==> src/rtl/pipe_pkg.sv <==
// Shared definitions for the MIPS pipeline registers: ID/EX payload layout,
// control-bundle bit positions and the NOP control encoding.
package pipe_pkg;

    localparam int unsigned IDEX_DATA_W = 106;
    localparam int unsigned CTRL_W_DEF  = 16;
    localparam int unsigned CNT_W_DEF   = 16;

    // ID/EX payload packing, LSB first: rt, rs, data2, data1, pc
    localparam int unsigned RT_LSB    = 0;
    localparam int unsigned RS_LSB    = 5;
    localparam int unsigned DATA2_LSB = 10;
    localparam int unsigned DATA1_LSB = 42;
    localparam int unsigned PC_LSB    = 74;

    // Control bundle bit indices
    localparam int unsigned REGDST    = 0;
    localparam int unsigned ALUSRC    = 1;
    localparam int unsigned REGWRITE  = 2;
    localparam int unsigned MEMTOREG  = 3;
    localparam int unsigned MEMWRITE  = 4;
    localparam int unsigned MEMREAD   = 5;
    localparam int unsigned EXTOP     = 6;
    localparam int unsigned ALUOP_LSB = 7;
    localparam int unsigned ALUOP_MSB = 8;

    // An all-zero control bundle is a NOP: no register or memory write.
    localparam int unsigned CTRL_NOP = 0;

    typedef struct packed {
        logic [31:0] pc;
        logic [31:0] data1;
        logic [31:0] data2;
        logic [4:0]  rs;
        logic [4:0]  rt;
    } idex_payload_t;

    typedef enum logic [1:0] {
        ALUOP_ADD   = 2'b00,
        ALUOP_SUB   = 2'b01,
        ALUOP_RTYPE = 2'b10,
        ALUOP_OR    = 2'b11
    } aluop_e;

    function automatic logic [IDEX_DATA_W-1:0] pack_idex(input idex_payload_t p);
        logic [IDEX_DATA_W-1:0] v;
        v = '0;
        v[PC_LSB    +: 32] = p.pc;
        v[DATA1_LSB +: 32] = p.data1;
        v[DATA2_LSB +: 32] = p.data2;
        v[RS_LSB    +: 5]  = p.rs;
        v[RT_LSB    +: 5]  = p.rt;
        return v;
    endfunction

    function automatic idex_payload_t unpack_idex(input logic [IDEX_DATA_W-1:0] v);
        idex_payload_t p;
        p.pc    = v[PC_LSB    +: 32];
        p.data1 = v[DATA1_LSB +: 32];
        p.data2 = v[DATA2_LSB +: 32];
        p.rs    = v[RS_LSB    +: 5];
        p.rt    = v[RT_LSB    +: 5];
        return p;
    endfunction

endpackage

==> src/rtl/pipe_stage_reg_if.sv <==
// Upstream/downstream bundle of a pipeline register; master is the stage
// feeding it plus the hazard unit, slave is the register itself.
interface pipe_stage_reg_if
    import pipe_pkg::*;
#(
    parameter int unsigned DATA_W = IDEX_DATA_W,
    parameter int unsigned CTRL_W = CTRL_W_DEF,
    parameter int unsigned CNT_W  = CNT_W_DEF
);
    logic              valid_i;
    logic [DATA_W-1:0] data_i;
    logic [CTRL_W-1:0] ctrl_i;
    logic              stall_i;
    logic              flush_i;
    logic              cnt_clr_i;
    logic              valid_o;
    logic [DATA_W-1:0] data_o;
    logic [CTRL_W-1:0] ctrl_o;
    logic [CNT_W-1:0]  stall_cnt_o;

    modport master (
        output valid_i, data_i, ctrl_i, stall_i, flush_i, cnt_clr_i,
        input  valid_o, data_o, ctrl_o, stall_cnt_o
    );

    modport slave (
        input  valid_i, data_i, ctrl_i, stall_i, flush_i, cnt_clr_i,
        output valid_o, data_o, ctrl_o, stall_cnt_o
    );
endinterface

==> src/rtl/pipe_slice.sv <==
// One register slice: valid/ctrl/data with flush > stall > advance priority.
// Invalid slices always carry the NOP control bundle.
module pipe_slice
    import pipe_pkg::*;
#(
    parameter int unsigned DATA_W = IDEX_DATA_W,
    parameter int unsigned CTRL_W = CTRL_W_DEF
) (
    input  logic              clk_i,
    input  logic              rst_n_i,
    input  logic              stall_i,
    input  logic              flush_i,
    input  logic              valid_i,
    input  logic [CTRL_W-1:0] ctrl_i,
    input  logic [DATA_W-1:0] data_i,
    output logic              valid_o,
    output logic [CTRL_W-1:0] ctrl_o,
    output logic [DATA_W-1:0] data_o
);
    localparam logic [CTRL_W-1:0] NOP = CTRL_W'(CTRL_NOP);

    logic              valid_q, valid_d;
    logic [CTRL_W-1:0] ctrl_q,  ctrl_d;
    logic [DATA_W-1:0] data_q,  data_d;

    always_comb begin
        valid_d = valid_q;
        ctrl_d  = ctrl_q;
        data_d  = data_q;
        if (flush_i) begin
            // Data is left alone on a squash; only the slot is killed.
            valid_d = 1'b0;
            ctrl_d  = NOP;
        end else if (!stall_i) begin
            valid_d = valid_i;
            ctrl_d  = valid_i ? ctrl_i : NOP;
            data_d  = data_i;
        end
    end

    always_ff @(posedge clk_i or negedge rst_n_i) begin
        if (!rst_n_i) begin
            valid_q <= 1'b0;
            ctrl_q  <= NOP;
            data_q  <= '0;
        end else begin
            valid_q <= valid_d;
            ctrl_q  <= ctrl_d;
            data_q  <= data_d;
        end
    end

    assign valid_o = valid_q;
    assign ctrl_o  = ctrl_q;
    assign data_o  = data_q;
endmodule

==> src/rtl/pipe_stage_reg.sv <==
// Parametrised inter-stage pipeline register: DEPTH chained slices sharing
// stall/flush, plus a saturating count of stalled cycles.
module pipe_stage_reg
    import pipe_pkg::*;
#(
    parameter int unsigned DATA_W = IDEX_DATA_W,
    parameter int unsigned CTRL_W = CTRL_W_DEF,
    parameter int unsigned DEPTH  = 1,
    parameter int unsigned CNT_W  = CNT_W_DEF
) (
    input  logic            clk_i,
    input  logic            rst_n_i,
    pipe_stage_reg_if.slave bus
);
    generate
        if (DEPTH < 1 || DEPTH > 4) begin : g_depth_check
            $error("pipe_stage_reg: DEPTH must be in 1..4");
        end
    endgenerate

    // Index 0 is the upstream input; index DEPTH is the last slice.
    logic              valid_w [DEPTH+1];
    logic [CTRL_W-1:0] ctrl_w  [DEPTH+1];
    logic [DATA_W-1:0] data_w  [DEPTH+1];

    assign valid_w[0] = bus.valid_i;
    assign ctrl_w[0]  = bus.ctrl_i;
    assign data_w[0]  = bus.data_i;

    genvar gi;
    generate
        for (gi = 0; gi < DEPTH; gi++) begin : g_slice
            pipe_slice #(
                .DATA_W (DATA_W),
                .CTRL_W (CTRL_W)
            ) u_slice (
                .clk_i   (clk_i),
                .rst_n_i (rst_n_i),
                .stall_i (bus.stall_i),
                .flush_i (bus.flush_i),
                .valid_i (valid_w[gi]),
                .ctrl_i  (ctrl_w[gi]),
                .data_i  (data_w[gi]),
                .valid_o (valid_w[gi+1]),
                .ctrl_o  (ctrl_w[gi+1]),
                .data_o  (data_w[gi+1])
            );
        end
    endgenerate

    assign bus.valid_o = valid_w[DEPTH];
    assign bus.ctrl_o  = ctrl_w[DEPTH];
    assign bus.data_o  = data_w[DEPTH];

    localparam logic [CNT_W-1:0] CNT_MAX = '1;

    logic [CNT_W-1:0] cnt_q, cnt_d;

    always_comb begin
        cnt_d = cnt_q;
        if (bus.cnt_clr_i) begin
            cnt_d = '0;
        end else if (bus.stall_i && !bus.flush_i && cnt_q != CNT_MAX) begin
            cnt_d = cnt_q + CNT_W'(1);
        end
    end

    always_ff @(posedge clk_i or negedge rst_n_i) begin
        if (!rst_n_i) begin
            cnt_q <= '0;
        end else begin
            cnt_q <= cnt_d;
        end
    end

    assign bus.stall_cnt_o = cnt_q;
endmodule

==> src/flat_wrapper.sv <==
// flat-port wrapper written by rule: the top's interface ports become plain ports
module pipe_stage_reg_flat import pipe_pkg::*;
#(
    parameter int unsigned DATA_W = IDEX_DATA_W,
    parameter int unsigned CTRL_W = CTRL_W_DEF,
    parameter int unsigned DEPTH  = 1,
    parameter int unsigned CNT_W  = CNT_W_DEF
)
  (clk_i, rst_n_i, bus_valid_i, bus_data_i, bus_ctrl_i, bus_stall_i, bus_flush_i, bus_cnt_clr_i, bus_valid_o, bus_data_o, bus_ctrl_o, bus_stall_cnt_o);
  pipe_stage_reg_if #(.DATA_W(DATA_W), .CTRL_W(CTRL_W), .CNT_W(CNT_W)) bus_i ();
  input  logic clk_i;
  input  logic rst_n_i;
  input wire logic [$bits(bus_i.valid_i)-1:0] bus_valid_i;
  input wire logic [$bits(bus_i.data_i)-1:0] bus_data_i;
  input wire logic [$bits(bus_i.ctrl_i)-1:0] bus_ctrl_i;
  input wire logic [$bits(bus_i.stall_i)-1:0] bus_stall_i;
  input wire logic [$bits(bus_i.flush_i)-1:0] bus_flush_i;
  input wire logic [$bits(bus_i.cnt_clr_i)-1:0] bus_cnt_clr_i;
  output wire logic [$bits(bus_i.valid_o)-1:0] bus_valid_o;
  output wire logic [$bits(bus_i.data_o)-1:0] bus_data_o;
  output wire logic [$bits(bus_i.ctrl_o)-1:0] bus_ctrl_o;
  output wire logic [$bits(bus_i.stall_cnt_o)-1:0] bus_stall_cnt_o;
  assign bus_i.valid_i = bus_valid_i;
  assign bus_i.data_i = bus_data_i;
  assign bus_i.ctrl_i = bus_ctrl_i;
  assign bus_i.stall_i = bus_stall_i;
  assign bus_i.flush_i = bus_flush_i;
  assign bus_i.cnt_clr_i = bus_cnt_clr_i;
  assign bus_valid_o = bus_i.valid_o;
  assign bus_data_o = bus_i.data_o;
  assign bus_ctrl_o = bus_i.ctrl_o;
  assign bus_stall_cnt_o = bus_i.stall_cnt_o;
  pipe_stage_reg #(.DATA_W(DATA_W), .CTRL_W(CTRL_W), .DEPTH(DEPTH), .CNT_W(CNT_W)) u_core (.clk_i(clk_i), .rst_n_i(rst_n_i), .bus(bus_i));
endmodule
==> config.mk <==
export PLATFORM = ihp-sg13g2
export DESIGN_NAME = pipe_stage_reg_flat
export DESIGN_NICKNAME = d
export VERILOG_FILES = /design/src/rtl/pipe_pkg.sv /design/src/rtl/pipe_stage_reg_if.sv /design/src/rtl/pipe_slice.sv /design/src/rtl/pipe_stage_reg.sv /design/src/flat_wrapper.sv
export SDC_FILE = /design/constraint.sdc
export NUM_CORES = 1
export LEC_CHECK = 0
export ABC_AREA = 1
export BUFFER_PORTS_ARGS = -buffer_cell sg13g2_buf_1
export CORE_MARGIN = 20
export CORE_UTILIZATION = 49
export CTS_BUF_LIST = sg13g2_buf_4
export DETAILED_ROUTE_END_ITERATION = 10
export PLACE_DENSITY = 0.85
export SYNTH_ARGS = -nofsm -noshare
export SYNTH_HDL_FRONTEND = slang
export SYNTH_SLANG_ARGS = --single-unit
export TNS_END_PERCENT = 10
==> constraint.sdc <==
create_clock -name clk_i -period 1.9 [get_ports clk_i]
set_input_delay 0.38 -clock clk_i [delete_from_list [all_inputs] [get_ports clk_i]]
set_output_delay 0.38 -clock clk_i [all_outputs]
set_load 0.02 [all_outputs]
Word-level counts from Yosys, hierarchy flattened

Cells that the tools add are included.

Input port bits: 128
Flip-flop bits (word level): 139
Word-level logic and storage cells: 21

Multiplexer cells: 7
Reductions and logical operators: 5
Bitwise operators: 2
Eq/ne operators: 2
$add $sub $neg: 1

Operator list:

| kind                  | count |
|---|---|
| $mux 16               | 5 |
| $add 16x1->16 const B | 1 |
| $ne 16x16->1 const B  | 1 |
| $logic_and 1x1->1     | 2 |
| $mux 1                | 2 |
| $ne 2x1->1 const B    | 1 |
| $not 1->1             | 2 |
| $reduce_and 2->1      | 1 |
| $reduce_bool 2->1     | 1 |
| $logic_not 1->1       | 1 |

Depth between registers and ports, before layout

Gate-level depths: netlist (run 1).

Depth in word-level cells: 5
Depth in mapped cells: 12
Gate-level depth less buffers: 12

Modules after synthesis

From an unflattened synthesis (run 1), not the netlist that was laid out.

Cells, all modules: 651
Area, all modules: 11692.0 um2

By module, submodules not included:

| module         | sequential area each (um2) | area an instance (um2) | instances | cells an instance |
|---|---|---|---|---|
| pipe_slice     | 6025.6                     | 9999.2                 | 1         | 523 |
| pipe_stage_reg | 783.8                      | 1692.8                 | 1         | 128 |

Worst setup path after synthesis (run 1)

Ideal clock, no wire load.

Path kind: register -> register
From: register u_core.cnt_q[0], in the netlist u_core.bus.stall_cnt_o[0]
To: register u_core.cnt_q[14], in the netlist u_core.bus.stall_cnt_o[14]
Path slack: 221 ps
Clock period less this slack: 1679 ps
Stages on the path, launching flop included: 13
Data required time: 1782 ps
Data arrival time: 1561 ps
Library setup time: 118 ps
Cell sequence: dfrbpq_1 -> nand2_2 -> nor3_2 -> nand4_1 -> nor3_2 -> nand4_1 -> nor3_2 -> nand3_1 -> nand2_2 -> nand2_2 -> buf_8 -> nand2_2 -> nand2_2

Longest elaborated chain between the ends: 3
Elaborated cells on any way between the ends: 6

RTL lines:

| what                                          | line                                       | text |
|---|---|---|
| start, declared                               | pipe_stage_reg.sv:57                       | `logic [CNT_W-1:0] cnt_q, cnt_d;` |
| start signal, assigned                        | pipe_stage_reg.sv:72                       | `cnt_q <= cnt_d;` |
| $add 16x1->16 or $ne 16x16->1 (tied branches) | pipe_stage_reg.sv:64, pipe_stage_reg.sv:63 |  |
| $mux 16 or $logic_and 1x1->1 (tied branches)  | pipe_stage_reg.sv:63                       | `end else if (bus.stall_i && !bus.flush_i && cnt_q != CNT_MAX) begin` |
| $mux 16 or $reduce_bool 2->1 (tied branches)  | n/a                                        |  |

Parallel ways exist; a longest one is shown, timed or not. The select of a mux whose other input is x is not followed.
A chain may end at the register's enable or synchronous reset.

Worst setup path after layout (run 1)

From: register u_core.cnt_q[1], in the netlist u_core.bus.stall_cnt_o[1]
To: register u_core.cnt_q[11], in the netlist u_core.bus.stall_cnt_o[11]

The elaborated chain is that of the path after synthesis.

==> reports/summary.json, run 1 <==
{
  "outcome": {
    "run_status": "finished, violations left",
    "failing_checks": "max-fanout violations"
  },
  "grt": {
    "vias_in_the_first_global_route": 4886,
    "antenna_violations_before_repair": 0,
    "globalRouteOverflowTotal": 0,
    "grt_use_metal4_pct": 0.360,
    "grtUsagemetal3_pct": 15.4,
    "grt_first_pass_wirelength_mm": 36.4,
    "pin_count_of_the_biggest_net_entering_global_routing": 17,
    "grt_use_total_pct": 9.70,
    "global_route.peak_usage_layer": "Metal2",
    "metal2_usage_pct": 24.1
  },
  "clocking": {
    "max-clock-path-buffers": 3,
    "worst_skew_pair.late_latency_ns": 0.38,
    "cts.root.buffer_cell": "sg13g2_buf_4",
    "cts_tree": "done",
    "clk_pin_slew_worst_paths_ns": 0.04,
    "cts_hold_buffers": 0,
    "cts-htree-levels": 5,
    "cts.sink_count": 139,
    "cts-buffers-inserted": 49
  },
  "logic_synthesis": {
    "synthDominantAreaCellType": "sg13g2_dfrbpq_1",
    "ys.flop_type": "sg13g2_dfrbpq_1",
    "ys_ff_latch": 139,
    "avgSynthCellArea_um2": 24.0,
    "post_synth_num_cell_types": 17,
    "yosys-top-cells-area": "sg13g2_dfrbpq_1 (67%), sg13g2_mux2_1 (19%), sg13g2_nand2_2 (2.4%)",
    "yosys_warnings": 1,
    "synth.net_count": 554,
    "synth_most_common_cell": "sg13g2_dfrbpq_1",
    "post-synth-top-area-fraction_pct": 66.6,
    "number_of_cells_produced_by_synthesis": 426,
    "leading_post_synthesis_cells_by_instance_count": "sg13g2_dfrbpq_1 (139), sg13g2_mux2_1 (106), sg13g2_inv_1 (32), sg13g2_nand2_1 (32), sg13g2_nand2_2 (23)",
    "mappedNetlistArea_um2": 10200,
    "synth_sequential_area_ratio_pct": 66.6
  },
  "place": {
    "gp_congestion": 0.622,
    "detailed_place_hpwl_mm": 20.1,
    "portBuffers": 266,
    "placement.cell_area_um2": 12500,
    "total_instance_count_after_detailed_placement": 738
  },
  "pwr": {
    "cellLeakagePower_uw": 0.508,
    "power_density_nw_per_um2": 523,
    "irDropWorstVdd_v": 0.00509
  },
  "sta": {
    "hold_viol": 0,
    "finalHoldWorstSlack_ns": 0.172,
    "total_setup_violations_reported_at_the_end_of_the_flow": 0,
    "fmaxAchievable_mhz": 561,
    "worst_clock_skew_ns": 0.00854,
    "pins_over_their_fanout_limit": 1,
    "share_of_the_clock_period_used_by_the_worst_path_after_layout_pct": 93.9,
    "maxSlewHeadroom_pct": 90.7,
    "worst-slew-pin-transition_ns": 0.233,
    "slew_violations": 0,
    "min_period_ns": 1.78
  },
  "drt": {
    "drt-total-wl_mm": 24.7,
    "first_pass_iteration_count_of_the_detailed_router": 4,
    "detail_route.iter0.violations": 196,
    "detailroute.via_count": 4429,
    "routed_wire_length_per_instance_um": 30.6,
    "ant_nets": 0,
    "drt-vias-per-instance": 5.48,
    "drt_drc_violations_left": 0
  },
  "final_layout": {
    "fin_area_um2": 13400,
    "syn_to_final_growth_pct": 30.8,
    "footprint_of_the_multi_input_gates_um2": 3070,
    "fillerInstances": 947,
    "drive_above_1_share_pct": 10.6,
    "num-nets-final": 927,
    "layout.area.seq_um2": 6810,
    "finalNonFillerCells": 808,
    "diodes": 0
  },
  "setup_path": {
    "critical_path_class": "register to register",
    "crit_path_max_fanout": 8,
    "slowest_delay_ns": 0.23,
    "worst_setup_path_start_kind": "register",
    "worstPathArrival_ns": 2.05,
    "slowest_stage": "sg13g2_nand4_1",
    "critical_path_buf_inv_count": 1,
    "critical_path.top_delay_family": "simple AND/OR/NAND/NOR gates",
    "cp_cell_sequence": "nand2_2 -> nor3_2 -> nand4_1 -> nor3_2 -> nand4_1 -> nor3_2 -> nand3_1 -> nand2_2 -> buf_2 -> nand3_1 -> nand2_2",
    "setup.worst_path.end_class": "register",
    "required_ns": 2.16
  },
  "floorplanning": {
    "floorplan.die.width_um": 184,
    "ioPinCount": 267,
    "die_area_um2": 34000,
    "std_cell_rows": 37,
    "floorplan.core_area_um2": 20100,
    "die_h_um": 184,
    "initial_core_util_pct": 50.8,
    "tapcell.inserted": 0
  },
  "run": {
    "max_capacitance_violation_total": 0
  },
  "min_path": {
    "holdCritPathClass": "input pin to register"
  }
}
-- metal layers --
layer	share of wire (%)	routed length, µm	vias to the layer above
Metal5	0	0	-
Metal4	2.0	494	0
Metal3	45	11100	72
Metal2	53	13200	2047
Metal1	-	-	2310
-- timing repair --
action | in CTS | in global routing
setup endpoints to repair | 0 | 15
setup buffers | 0 | 10
gates resized for setup | 0 | 3
-- cell usage in the layout, fill, tap and decap left out, types with 2 or more instances in the layout --
cell / count
sg13g2_nor3_2: 3
sg13g2_buf_4: 51
sg13g2_buf_1: 332
sg13g2_nand2_1: 32
sg13g2_inv_1: 43
sg13g2_nand2_2: 23
sg13g2_nand4_1: 3
sg13g2_nor3_1: 14
sg13g2_o21ai_1: 16
sg13g2_nand3_1: 16
sg13g2_buf_2: 6
sg13g2_mux2_1: 106
sg13g2_dfrbpq_1: 138
sg13g2_nor2_1: 19
sg13g2_buf_8: 2
-- registers in the layout, summed over array words and instances, names as in the netlist --
register	count
u_core.g_slice.u_slice.data_o	106
u_core.g_slice.u_slice.ctrl_o	16
u_core.bus.stall_cnt_o	16
u_core.g_slice.u_slice.valid_o	1
-- logic make-up (layout without fill, tap and decap cells) --
kind of cell / count (synthesis) / count (layout) / share of synthesized area (%)
flip-flops: 139 / 139 / 66.6
AND/OR/NAND/NOR: 112 / 112 / 9.72
multiplexers: 106 / 106 / 18.8
buffers and inverters: 52 / 434 / 3.35
AO/OA/AOI/OAI: 17 / 17 / 1.51
-- report_power, final --
part           total [µW]  switching (µW)  internal, µW
registers            4450             122          4320
clock network        1720             758           957
logic                 828             475           353
total                6990            1360          5630
-- final timing paths --
path	from	endpoint	slack, ns	depth (start not counted)
setup / recovery	u_core.bus.stall_cnt_o[1]$_DFFE_PN0P_	u_core.bus.stall_cnt_o[11]$_DFFE_PN0P_	0.12	11
setup reg to reg	u_core.bus.stall_cnt_o[1]$_DFFE_PN0P_	u_core.bus.stall_cnt_o[11]$_DFFE_PN0P_	0.12	11
hold / removal	bus_ctrl_i[1]	u_core.g_slice[0].u_slice.ctrl_o[1]$_DFFE_PN0P_	0.17	3
hold reg to reg	u_core.g_slice[0].u_slice.ctrl_o[8]$_DFFE_PN0P_	u_core.g_slice[0].u_slice.ctrl_o[8]$_DFFE_PN0P_	0.29	2
min in group asynchronous	rst_n_i	u_core.g_slice[0].u_slice.data_o[31]$_DFFE_PN0P_	0.24	1
max in group asynchronous	rst_n_i	u_core.g_slice[0].u_slice.data_o[29]$_DFFE_PN0P_	1.06	4
-- layout make-up --
class | count | area share (%)
Sequential cell | 139 | 51.0
Multi-Input combinational cell | 235 | 23.0
Timing Repair Buffer | 342 | 19.0
Clock buffer | 49 | 5.32
Inverter | 32 | 1.30
Clock inverter | 11 | 0.448
-- worst register-to-register path: stages, from the launching register on --
cell             delay (ns)
sg13g2_dfrbpq_1        0.21
sg13g2_nand2_2         0.08
sg13g2_nor3_2          0.16
sg13g2_nand4_1         0.23
sg13g2_nor3_2          0.16
sg13g2_nand4_1         0.17
sg13g2_nor3_2          0.14
sg13g2_nand3_1         0.15
sg13g2_nand2_2         0.07
sg13g2_buf_2           0.13
sg13g2_nand3_1         0.11
sg13g2_nand2_2         0.05
-- metrics by stage --
stage	total power (µW)	setup WS [ns]	TNS, ns	utilization (%)
6_report	6990	0.116	0	66.4
5_1_grt	7250	-0.00646	-0.0127	66.4
4_1_cts	7020	0.0533	0	66.0
3_5_place_dp	5320	0.0705	0	62.1
3_3_place_gp	5290	0.204	0	62.1
2_1_floorplan	4900	0.221	0	-
No activity file was read; power rests on OpenSTA's default activity.
==> inputs of run 2 (changes only) <==
GPL_TIMING_DRIVEN = 0   (was unset)
==> reports/summary.json, run 2 (synthesis gave the netlist of run 1 again) <==
{
  "outcome": {
    "run_status": "finished, violations left",
    "failing_checks": "max-fanout violations"
  },
  "floorplanning": {
    "tapcell.inserted": {"value": 0, "change": "unchanged"},
    "ioPinCount": {"value": 267, "change": "unchanged"},
    "floorplan.core_area": {"value": 20100, "unit": "µm²", "change": "unchanged"},
    "floorplan.die.width": {"value": 184, "unit": "µm", "change": "unchanged"},
    "die_h": {"value": 184, "unit": "µm", "change": "unchanged"},
    "die_area": {"value": 34000, "unit": "µm²", "change": "unchanged"},
    "initial_core_util": {"value": 50.8, "unit": "%", "change": "unchanged"},
    "std_cell_rows": {"value": 37, "change": "unchanged"}
  },
  "grt": {
    "grt_use_total": {"value": 9.76, "unit": "%", "change": "+0.052 points"},
    "vias_in_the_first_global_route": {"value": 4882, "change": "-0.082%"},
    "pin_count_of_the_biggest_net_entering_global_routing": {"value": 17, "change": "unchanged"},
    "grt_first_pass_wirelength": {"value": 36.7, "unit": "mm", "change": "+0.89%"},
    "globalRouteOverflowTotal": {"value": 0, "change": "unchanged"},
    "antenna_violations_before_repair": {"value": 0, "change": "unchanged"}
  },
  "pwr": {
    "irDropWorstVdd": {"value": 0.00374, "unit": "V", "change": "-27%"},
    "power_density": {"value": 525, "unit": "nW/µm²", "change": "+0.34%"},
    "cellLeakagePower": {"value": 0.510, "unit": "µW", "change": "+0.38%"},
    "fin_total_pwr": {"value": 6990, "unit": "µW", "change": "about the same"}
  },
  "sta": {
    "worst-slew-pin-transition": {"value": 0.260, "unit": "ns", "change": "+0.0268 ns"},
    "worst_clock_skew": {"value": 0.00999, "unit": "ns", "change": "+0.00145 ns"},
    "fmaxAchievable": {"value": 559, "unit": "MHz", "change": "-0.32%"},
    "hold_viol": {"value": 0, "change": "unchanged"},
    "share_of_the_clock_period_used_by_the_worst_path_after_layout": {"value": 94.2, "unit": "%", "change": "+0.30 points"},
    "maxSlewHeadroom": {"value": 89.6, "unit": "%", "change": "-1.1 points"},
    "slew_violations": {"value": 0, "change": "unchanged"},
    "pins_over_their_fanout_limit": {"value": 1, "change": "unchanged"},
    "worst_slack": {"value": 0.110, "unit": "ns", "change": "-0.00566 ns"},
    "total_setup_violations_reported_at_the_end_of_the_flow": {"value": 0, "change": "unchanged"},
    "min_period": {"value": 1.79, "unit": "ns", "change": "+0.00566 ns"}
  },
  "clocking": {
    "cts_hold_buffers": {"value": 0, "change": "unchanged"},
    "clk_pin_slew_worst_paths": {"value": 0.04, "unit": "ns", "change": "about the same"},
    "cts.sink_count": {"value": 139, "change": "unchanged"},
    "worst_skew_pair.late_latency": {"value": 0.38, "unit": "ns", "change": "about the same"},
    "max-clock-path-buffers": {"value": 3, "change": "unchanged"},
    "cts_tree": "done",
    "cts.root.buffer_cell": "sg13g2_buf_4",
    "cts-buffers-inserted": {"value": 49, "change": "unchanged"},
    "cts-htree-levels": {"value": 5, "change": "unchanged"}
  },
  "drt": {
    "first_pass_iteration_count_of_the_detailed_router": {"value": 4, "change": "unchanged"},
    "detail_route.iter0.violations": {"value": 230, "change": "+17%"},
    "drt_drc_violations_left": {"value": 0, "change": "unchanged"},
    "drt-vias-per-instance": {"value": 5.54, "change": "+1.1%"},
    "detailroute.via_count": {"value": 4466, "change": "+0.84%"},
    "ant_nets": {"value": 0, "change": "unchanged"},
    "drt-total-wl": {"value": 24.7, "unit": "mm", "change": "about the same"},
    "routed_wire_length_per_instance": {"value": 30.7, "unit": "µm", "change": "+0.16%"}
  },
  "setup_path": {
    "critical_path_class": "register to register",
    "critical_path.top_delay_family": "simple AND/OR/NAND/NOR gates",
    "setup.worst_path.end_class": "register",
    "crit_path_max_fanout": {"value": 8, "change": "unchanged"},
    "required": {"value": 2.16, "unit": "ns", "change": "about the same"},
    "critical_path_buf_inv_count": {"value": 2, "change": "+1"},
    "slowest_stage": "sg13g2_dfrbpq_1",
    "worst_setup_path_start_kind": "register",
    "worstPathArrival": {"value": 2.05, "unit": "ns", "change": "about the same"},
    "slowest_delay": {"value": 0.23, "unit": "ns", "change": "about the same"},
    "cp_cell_sequence": "nand2_2 -> nor3_2 -> nand4_1 -> nor3_2 -> nand4_1 -> nor3_2 -> nand3_1 -> nand2_2 -> buf_4 -> buf_2 -> nand3_1 -> nand2_2"
  },
  "final_layout": {
    "final_common_cell": "sg13g2_buf_1",
    "largest_register_ffs": {"value": 106, "change": "unchanged"},
    "fin_area": {"value": 13300, "unit": "µm²", "change": "-0.30%"},
    "diodes": {"value": 0, "change": "unchanged"},
    "num-nets-final": {"value": 925, "change": "-0.22%"},
    "finalNonFillerCells": {"value": 806, "change": "-0.25%"},
    "drive_above_1_share": {"value": 9.93, "unit": "%", "change": "-0.72 points"},
    "syn_to_final_growth_pct": 30.4,
    "mostFrequentLayoutCells": "sg13g2_buf_1 (336), sg13g2_dfrbpq_1 (138), sg13g2_mux2_1 (106)",
    "fillerInstances": {"value": 949, "change": "+0.21%"},
    "final_util": {"value": 66.2, "unit": "%", "change": "-0.20 points"}
  },
  "min_path": {
    "holdCritPathClass": "input pin to register"
  },
  "place": {
    "portBuffers": {"value": 265, "change": "-0.38%"},
    "placement.cell_area": {"value": 12500, "unit": "µm²", "change": "-0.36%"},
    "gp_congestion": {"value": 0.622, "change": "about the same"},
    "total_instance_count_after_detailed_placement": {"value": 735, "change": "-0.41%"},
    "place_worst_setup_slack": {"value": -0.297, "unit": "ns", "change": "-0.367 ns"},
    "detailed_place_hpwl": {"value": 19.9, "unit": "mm", "change": "-1.3%"}
  },
  "run": {
    "max_capacitance_violation_total": {"value": 0, "change": "unchanged"}
  }
}
[run 2: stage by stage]
stage | TNS, ns | hold WS, ns
after global routing | -0.00127 | 0.132
after CTS | 0 | 0.151
after global placement | -239.09 | 0.277
final | 0 | 0.172
after floorplan | 0 | 0.329
after detailed placement | -2.34 | 0.281
[run 2: where the power goes]
group          internal, µW  switching (µW)
Sequential             4320             114
Clock                   957             769
Combinational           350             478
Total                  5630            1360
[run 2: layout make-up]
class                      instances  area [µm²]  area share [%]
sequential                       139        6810            51.1
multi-input combinational        235        3070            23.0
timing repair buffer             320        2330            17.5
clock buffer                      49         711            5.34
inverter                          32         174            1.31
buffer                            20         169            1.27
clock inverter                    11        59.9           0.449
[run 2: timing repair]
item                       4_1_cts  5_1_grt
pin swaps                        6        5
setup endpoints to repair       12       14
setup buffers                    7        4
gates resized for setup          2        2
[run 2: layer usage]
layer / GRT usage (%) / up-vias / wire (µm)
Metal5: 0 / - / 0
Metal4: 0.0266 / 0 / 550
Metal3: 15.2 / 78 / 11000
Metal2: 24.9 / 2083 / 13200
Metal1: - / 2305 / -
[run 2: path summary, 6_finish.rpt]
kind                       cells past startpoint                                             from  slack (ns)                                               end
min in group asynchronous                      2                                          rst_n_i        0.46  u_core.g_slice[0].u_slice.data_o[98]$_DFFE_PN0P_
max in group asynchronous                      5                                          rst_n_i        0.67             u_core.bus.stall_cnt_o[1]$_DFFE_PN0P_
setup / recovery                              12            u_core.bus.stall_cnt_o[1]$_DFFE_PN0P_        0.11             u_core.bus.stall_cnt_o[7]$_DFFE_PN0P_
hold / removal                                 3                                   bus_ctrl_i[13]        0.17  u_core.g_slice[0].u_slice.ctrl_o[13]$_DFFE_PN0P_
setup reg to reg                              12            u_core.bus.stall_cnt_o[1]$_DFFE_PN0P_        0.11             u_core.bus.stall_cnt_o[7]$_DFFE_PN0P_
hold reg to reg                                2  u_core.g_slice[0].u_slice.ctrl_o[2]$_DFFE_PN0P_        0.29   u_core.g_slice[0].u_slice.ctrl_o[2]$_DFFE_PN0P_
[run 2: tightest hold or removal path, stage by stage]
cell,delay [ns]
sg13g2_buf_1,0.05
sg13g2_inv_1,0.04
sg13g2_o21ai_1,0.05
==> inputs of run 3 (changes only) <==
CORE_ASPECT_RATIO = 0.75   (was unset)
==> reports/summary.json, run 3 (synthesis gave the netlist of run 1 again) <==
{
  "floorplanning": {
    "ioPinCount": {"value": 267, "change": "unchanged"},
    "die_h": {"value": 165, "unit": "µm", "change": "-10%"},
    "floorplan.core_area": {"value": 20100, "unit": "µm²", "change": "about the same"},
    "floorplan.die.width": {"value": 207, "unit": "µm", "change": "+12%"},
    "die_area": {"value": 34100, "unit": "µm²", "change": "+0.35%"},
    "initial_core_util": {"value": 50.7, "unit": "%", "change": "about the same"},
    "tapcell.inserted": {"value": 0, "change": "unchanged"},
    "std_cell_rows": {"value": 32, "change": "-14%"}
  },
  "sta": {
    "total_setup_violations_reported_at_the_end_of_the_flow": {"value": 0, "change": "unchanged"},
    "slew_violations": {"value": 0, "change": "unchanged"},
    "maxSlewHeadroom": {"value": 89.0, "unit": "%", "change": "-0.62 points"},
    "share_of_the_clock_period_used_by_the_worst_path_after_layout": {"value": 95.7, "unit": "%", "change": "+1.5 points"},
    "worst_clock_skew": {"value": 0.00478, "unit": "ns", "change": "-0.00521 ns"},
    "worst_slack": {"value": 0.0820, "unit": "ns", "change": "-0.0284 ns"},
    "hold_viol": {"value": 0, "change": "unchanged"},
    "min_period": {"value": 1.82, "unit": "ns", "change": "+0.0284 ns"},
    "pins_over_their_fanout_limit": {"value": 1, "change": "unchanged"},
    "worst-slew-pin-transition": {"value": 0.276, "unit": "ns", "change": "+0.0156 ns"},
    "totalNegativeSetupSlack": {"value": 0, "unit": "ns", "change": "unchanged"},
    "fmaxAchievable": {"value": 550, "unit": "MHz", "change": "-1.6%"}
  },
  "place": {
    "detailed_place_hpwl": {"value": 19.9, "unit": "mm", "change": "+0.13%"},
    "place_worst_setup_slack": {"value": -0.336, "unit": "ns", "change": "-0.0391 ns"},
    "gp_congestion": {"value": 0.621, "change": "-0.21%"},
    "portBuffers": {"value": 265, "change": "unchanged"}
  },
  "drt": {
    "drt-vias-per-instance": {"value": 5.55, "change": "about the same"},
    "routed_wire_length_per_instance": {"value": 30.8, "unit": "µm", "change": "+0.33%"},
    "first_pass_iteration_count_of_the_detailed_router": {"value": 4, "change": "unchanged"},
    "detail_route.iter0.violations": {"value": 199, "change": "-13%"},
    "drt-total-wl": {"value": 25.3, "unit": "mm", "change": "+2.3%"},
    "detailroute.via_count": {"value": 4558, "change": "+2.1%"},
    "ant_nets": {"value": 0, "change": "unchanged"},
    "drt_drc_violations_left": {"value": 0, "change": "unchanged"}
  },
  "clocking": {
    "max-clock-path-buffers": {"value": 3, "change": "unchanged"},
    "worst_skew_pair.late_latency": {"value": 0.39, "unit": "ns", "change": "about the same"},
    "cts_tree": "done",
    "cts_hold_buffers": {"value": 0, "change": "unchanged"},
    "cts.root.buffer_cell": "sg13g2_buf_4",
    "cts.sink_count": {"value": 139, "change": "unchanged"},
    "cts-buffers-inserted": {"value": 49, "change": "unchanged"},
    "clk_pin_slew_worst_paths": {"value": 0.04, "unit": "ns", "change": "about the same"},
    "cts-htree-levels": {"value": 5, "change": "unchanged"}
  },
  "final_layout": {
    "fillerInstances": {"value": 900, "change": "-5.2%"},
    "final_common_cell": "sg13g2_buf_1",
    "drive_above_1_share": {"value": 10.6, "unit": "%", "change": "+0.66 points"},
    "largest_register_ffs": {"value": 106, "change": "unchanged"},
    "num-nets-final": {"value": 941, "change": "+1.7%"},
    "final_util": {"value": 66.9, "unit": "%", "change": "+0.69 points"},
    "syn_to_final_growth_pct": 31.8,
    "diodes": {"value": 0, "change": "unchanged"},
    "mostFrequentLayoutCells": "sg13g2_buf_1 (351), sg13g2_dfrbpq_1 (135), sg13g2_mux2_1 (106)"
  },
  "setup_path": {
    "cp_cell_sequence": "nand2_2 -> nor3_2 -> nand4_1 -> buf_2 -> nor3_2 -> buf_1 -> buf_1 -> buf_1 -> buf_1 -> buf_1 -> buf_1 -> buf_1 -> nand2_1 -> inv_1 -> nand2_1 -> inv_1 -> nor2_1 -> nor3_2 -> nand2_2 -> nand2_2",
    "required": {"value": 2.17, "unit": "ns", "change": "about the same"},
    "slowest_stage": "sg13g2_dfrbpq_2",
    "worst_setup_path_start_kind": "register",
    "crit_path_max_fanout": {"value": 3, "change": "-5"},
    "slowest_delay": {"value": 0.20, "unit": "ns", "change": "-0.03 ns"},
    "cpMostUsedCell": "sg13g2_buf_1",
    "worstPathArrival": {"value": 2.09, "unit": "ns", "change": "+0.04 ns"},
    "critical_path_class": "register to register",
    "setup.worst_path.end_class": "register"
  },
  "grt": {
    "vias_in_the_first_global_route": {"value": 4919, "change": "+0.76%"},
    "grt_use_total": {"value": 9.78, "unit": "%", "change": "+0.029 points"},
    "globalRouteOverflowTotal": {"value": 0, "change": "unchanged"},
    "pin_count_of_the_biggest_net_entering_global_routing": {"value": 17, "change": "unchanged"},
    "antenna_violations_before_repair": {"value": 0, "change": "unchanged"},
    "grt_first_pass_wirelength": {"value": 37.1, "unit": "mm", "change": "+0.82%"}
  },
  "min_path": {
    "holdCritPathClass": "input pin to register"
  },
  "run": {
    "max_capacitance_violation_total": {"value": 0, "change": "unchanged"}
  },
  "pwr": {
    "irDropWorstVdd": {"value": 0.00757, "unit": "V", "change": "+100%"},
    "fin_total_pwr": {"value": 7010, "unit": "µW", "change": "+0.21%"},
    "cellLeakagePower": {"value": 0.510, "unit": "µW", "change": "-0.11%"},
    "power_density": {"value": 520, "unit": "nW/µm²", "change": "-0.86%"}
  },
  "outcome": {
    "failing_checks": "max-fanout violations",
    "run_status": "finished, violations left"
  }
}
## run 3: final timing paths
check                           slack (ns)                                          endpoint  cells after the start                                        startpoint
worst max-delay path                  0.08            u_core.bus.stall_cnt_o[11]$_DFFE_PN0P_                     20             u_core.bus.stall_cnt_o[1]$_DFFE_PN0P_
worst min-delay path                  0.16   u_core.g_slice[0].u_slice.ctrl_o[1]$_DFFE_PN0P_                      3                                     bus_ctrl_i[1]
worst max register to register        0.08            u_core.bus.stall_cnt_o[11]$_DFFE_PN0P_                     20             u_core.bus.stall_cnt_o[1]$_DFFE_PN0P_
worst min register to register        0.29  u_core.g_slice[0].u_slice.ctrl_o[14]$_DFFE_PN0P_                      2  u_core.g_slice[0].u_slice.ctrl_o[14]$_DFFE_PN0P_
max in group asynchronous             0.88  u_core.g_slice[0].u_slice.data_o[75]$_DFFE_PN0P_                      5                                           rst_n_i
min in group asynchronous             0.51   u_core.g_slice[0].u_slice.ctrl_o[6]$_DFFE_PN0P_                      3                                           rst_n_i
## run 3: routing by layer
metal   track usage [%]  routed length [µm]  share of wire [%]
Metal2             23.5               12600                 50
Metal5                0                   0                  0
Metal4           0.0672                 663                2.6
Metal3             16.4               12100                 48
## run 3: through the flow
| stage | hold slack [ns] | area (µm²) | instances |
|---|---|---|---|
| 2_1_floorplan | 0.329 | 10200 | 426 |
| 3_3_place_gp | 0.278 | 12100 | 691 |
| 3_5_place_dp | 0.283 | 12500 | 735 |
| 4_1_cts | 0.146 | 13300 | 808 |
| 5_1_grt | 0.126 | 13500 | 822 |
| 6_report | 0.158 | 13500 | 822 |
## run 3: power breakdown
part | internal (µW) | switching, µW
registers | 4320 | 113
clock network | 957 | 773
logic | 353 | 485
## run 3: what timing repair did
item	CTS	global route
setup buffers	13	15
setup endpoints to repair	15	15
pin swaps	6	8
resized for setup	4	7
## run 3: cell type report
| cell class | instances | area (µm²) | share of cell area, % |
|---|---|---|---|
| sequential | 139 | 6820 | 50.6 |
| multi-input combinational | 235 | 3080 | 22.9 |
| timing repair buffer | 336 | 2460 | 18.2 |
| clock buffer | 49 | 711 | 5.28 |
| inverter | 32 | 178 | 1.32 |
| buffer | 20 | 169 | 1.25 |
| clock inverter | 11 | 59.9 | 0.444 |
## run 3: critical path: cells and delay by family, from the launching register on
kind / cells / cell delay (ns)
flip-flops: 1 / 0.20
AND/OR/NAND/NOR: 10 / 0.75
buffers and inverters: 10 / 0.75
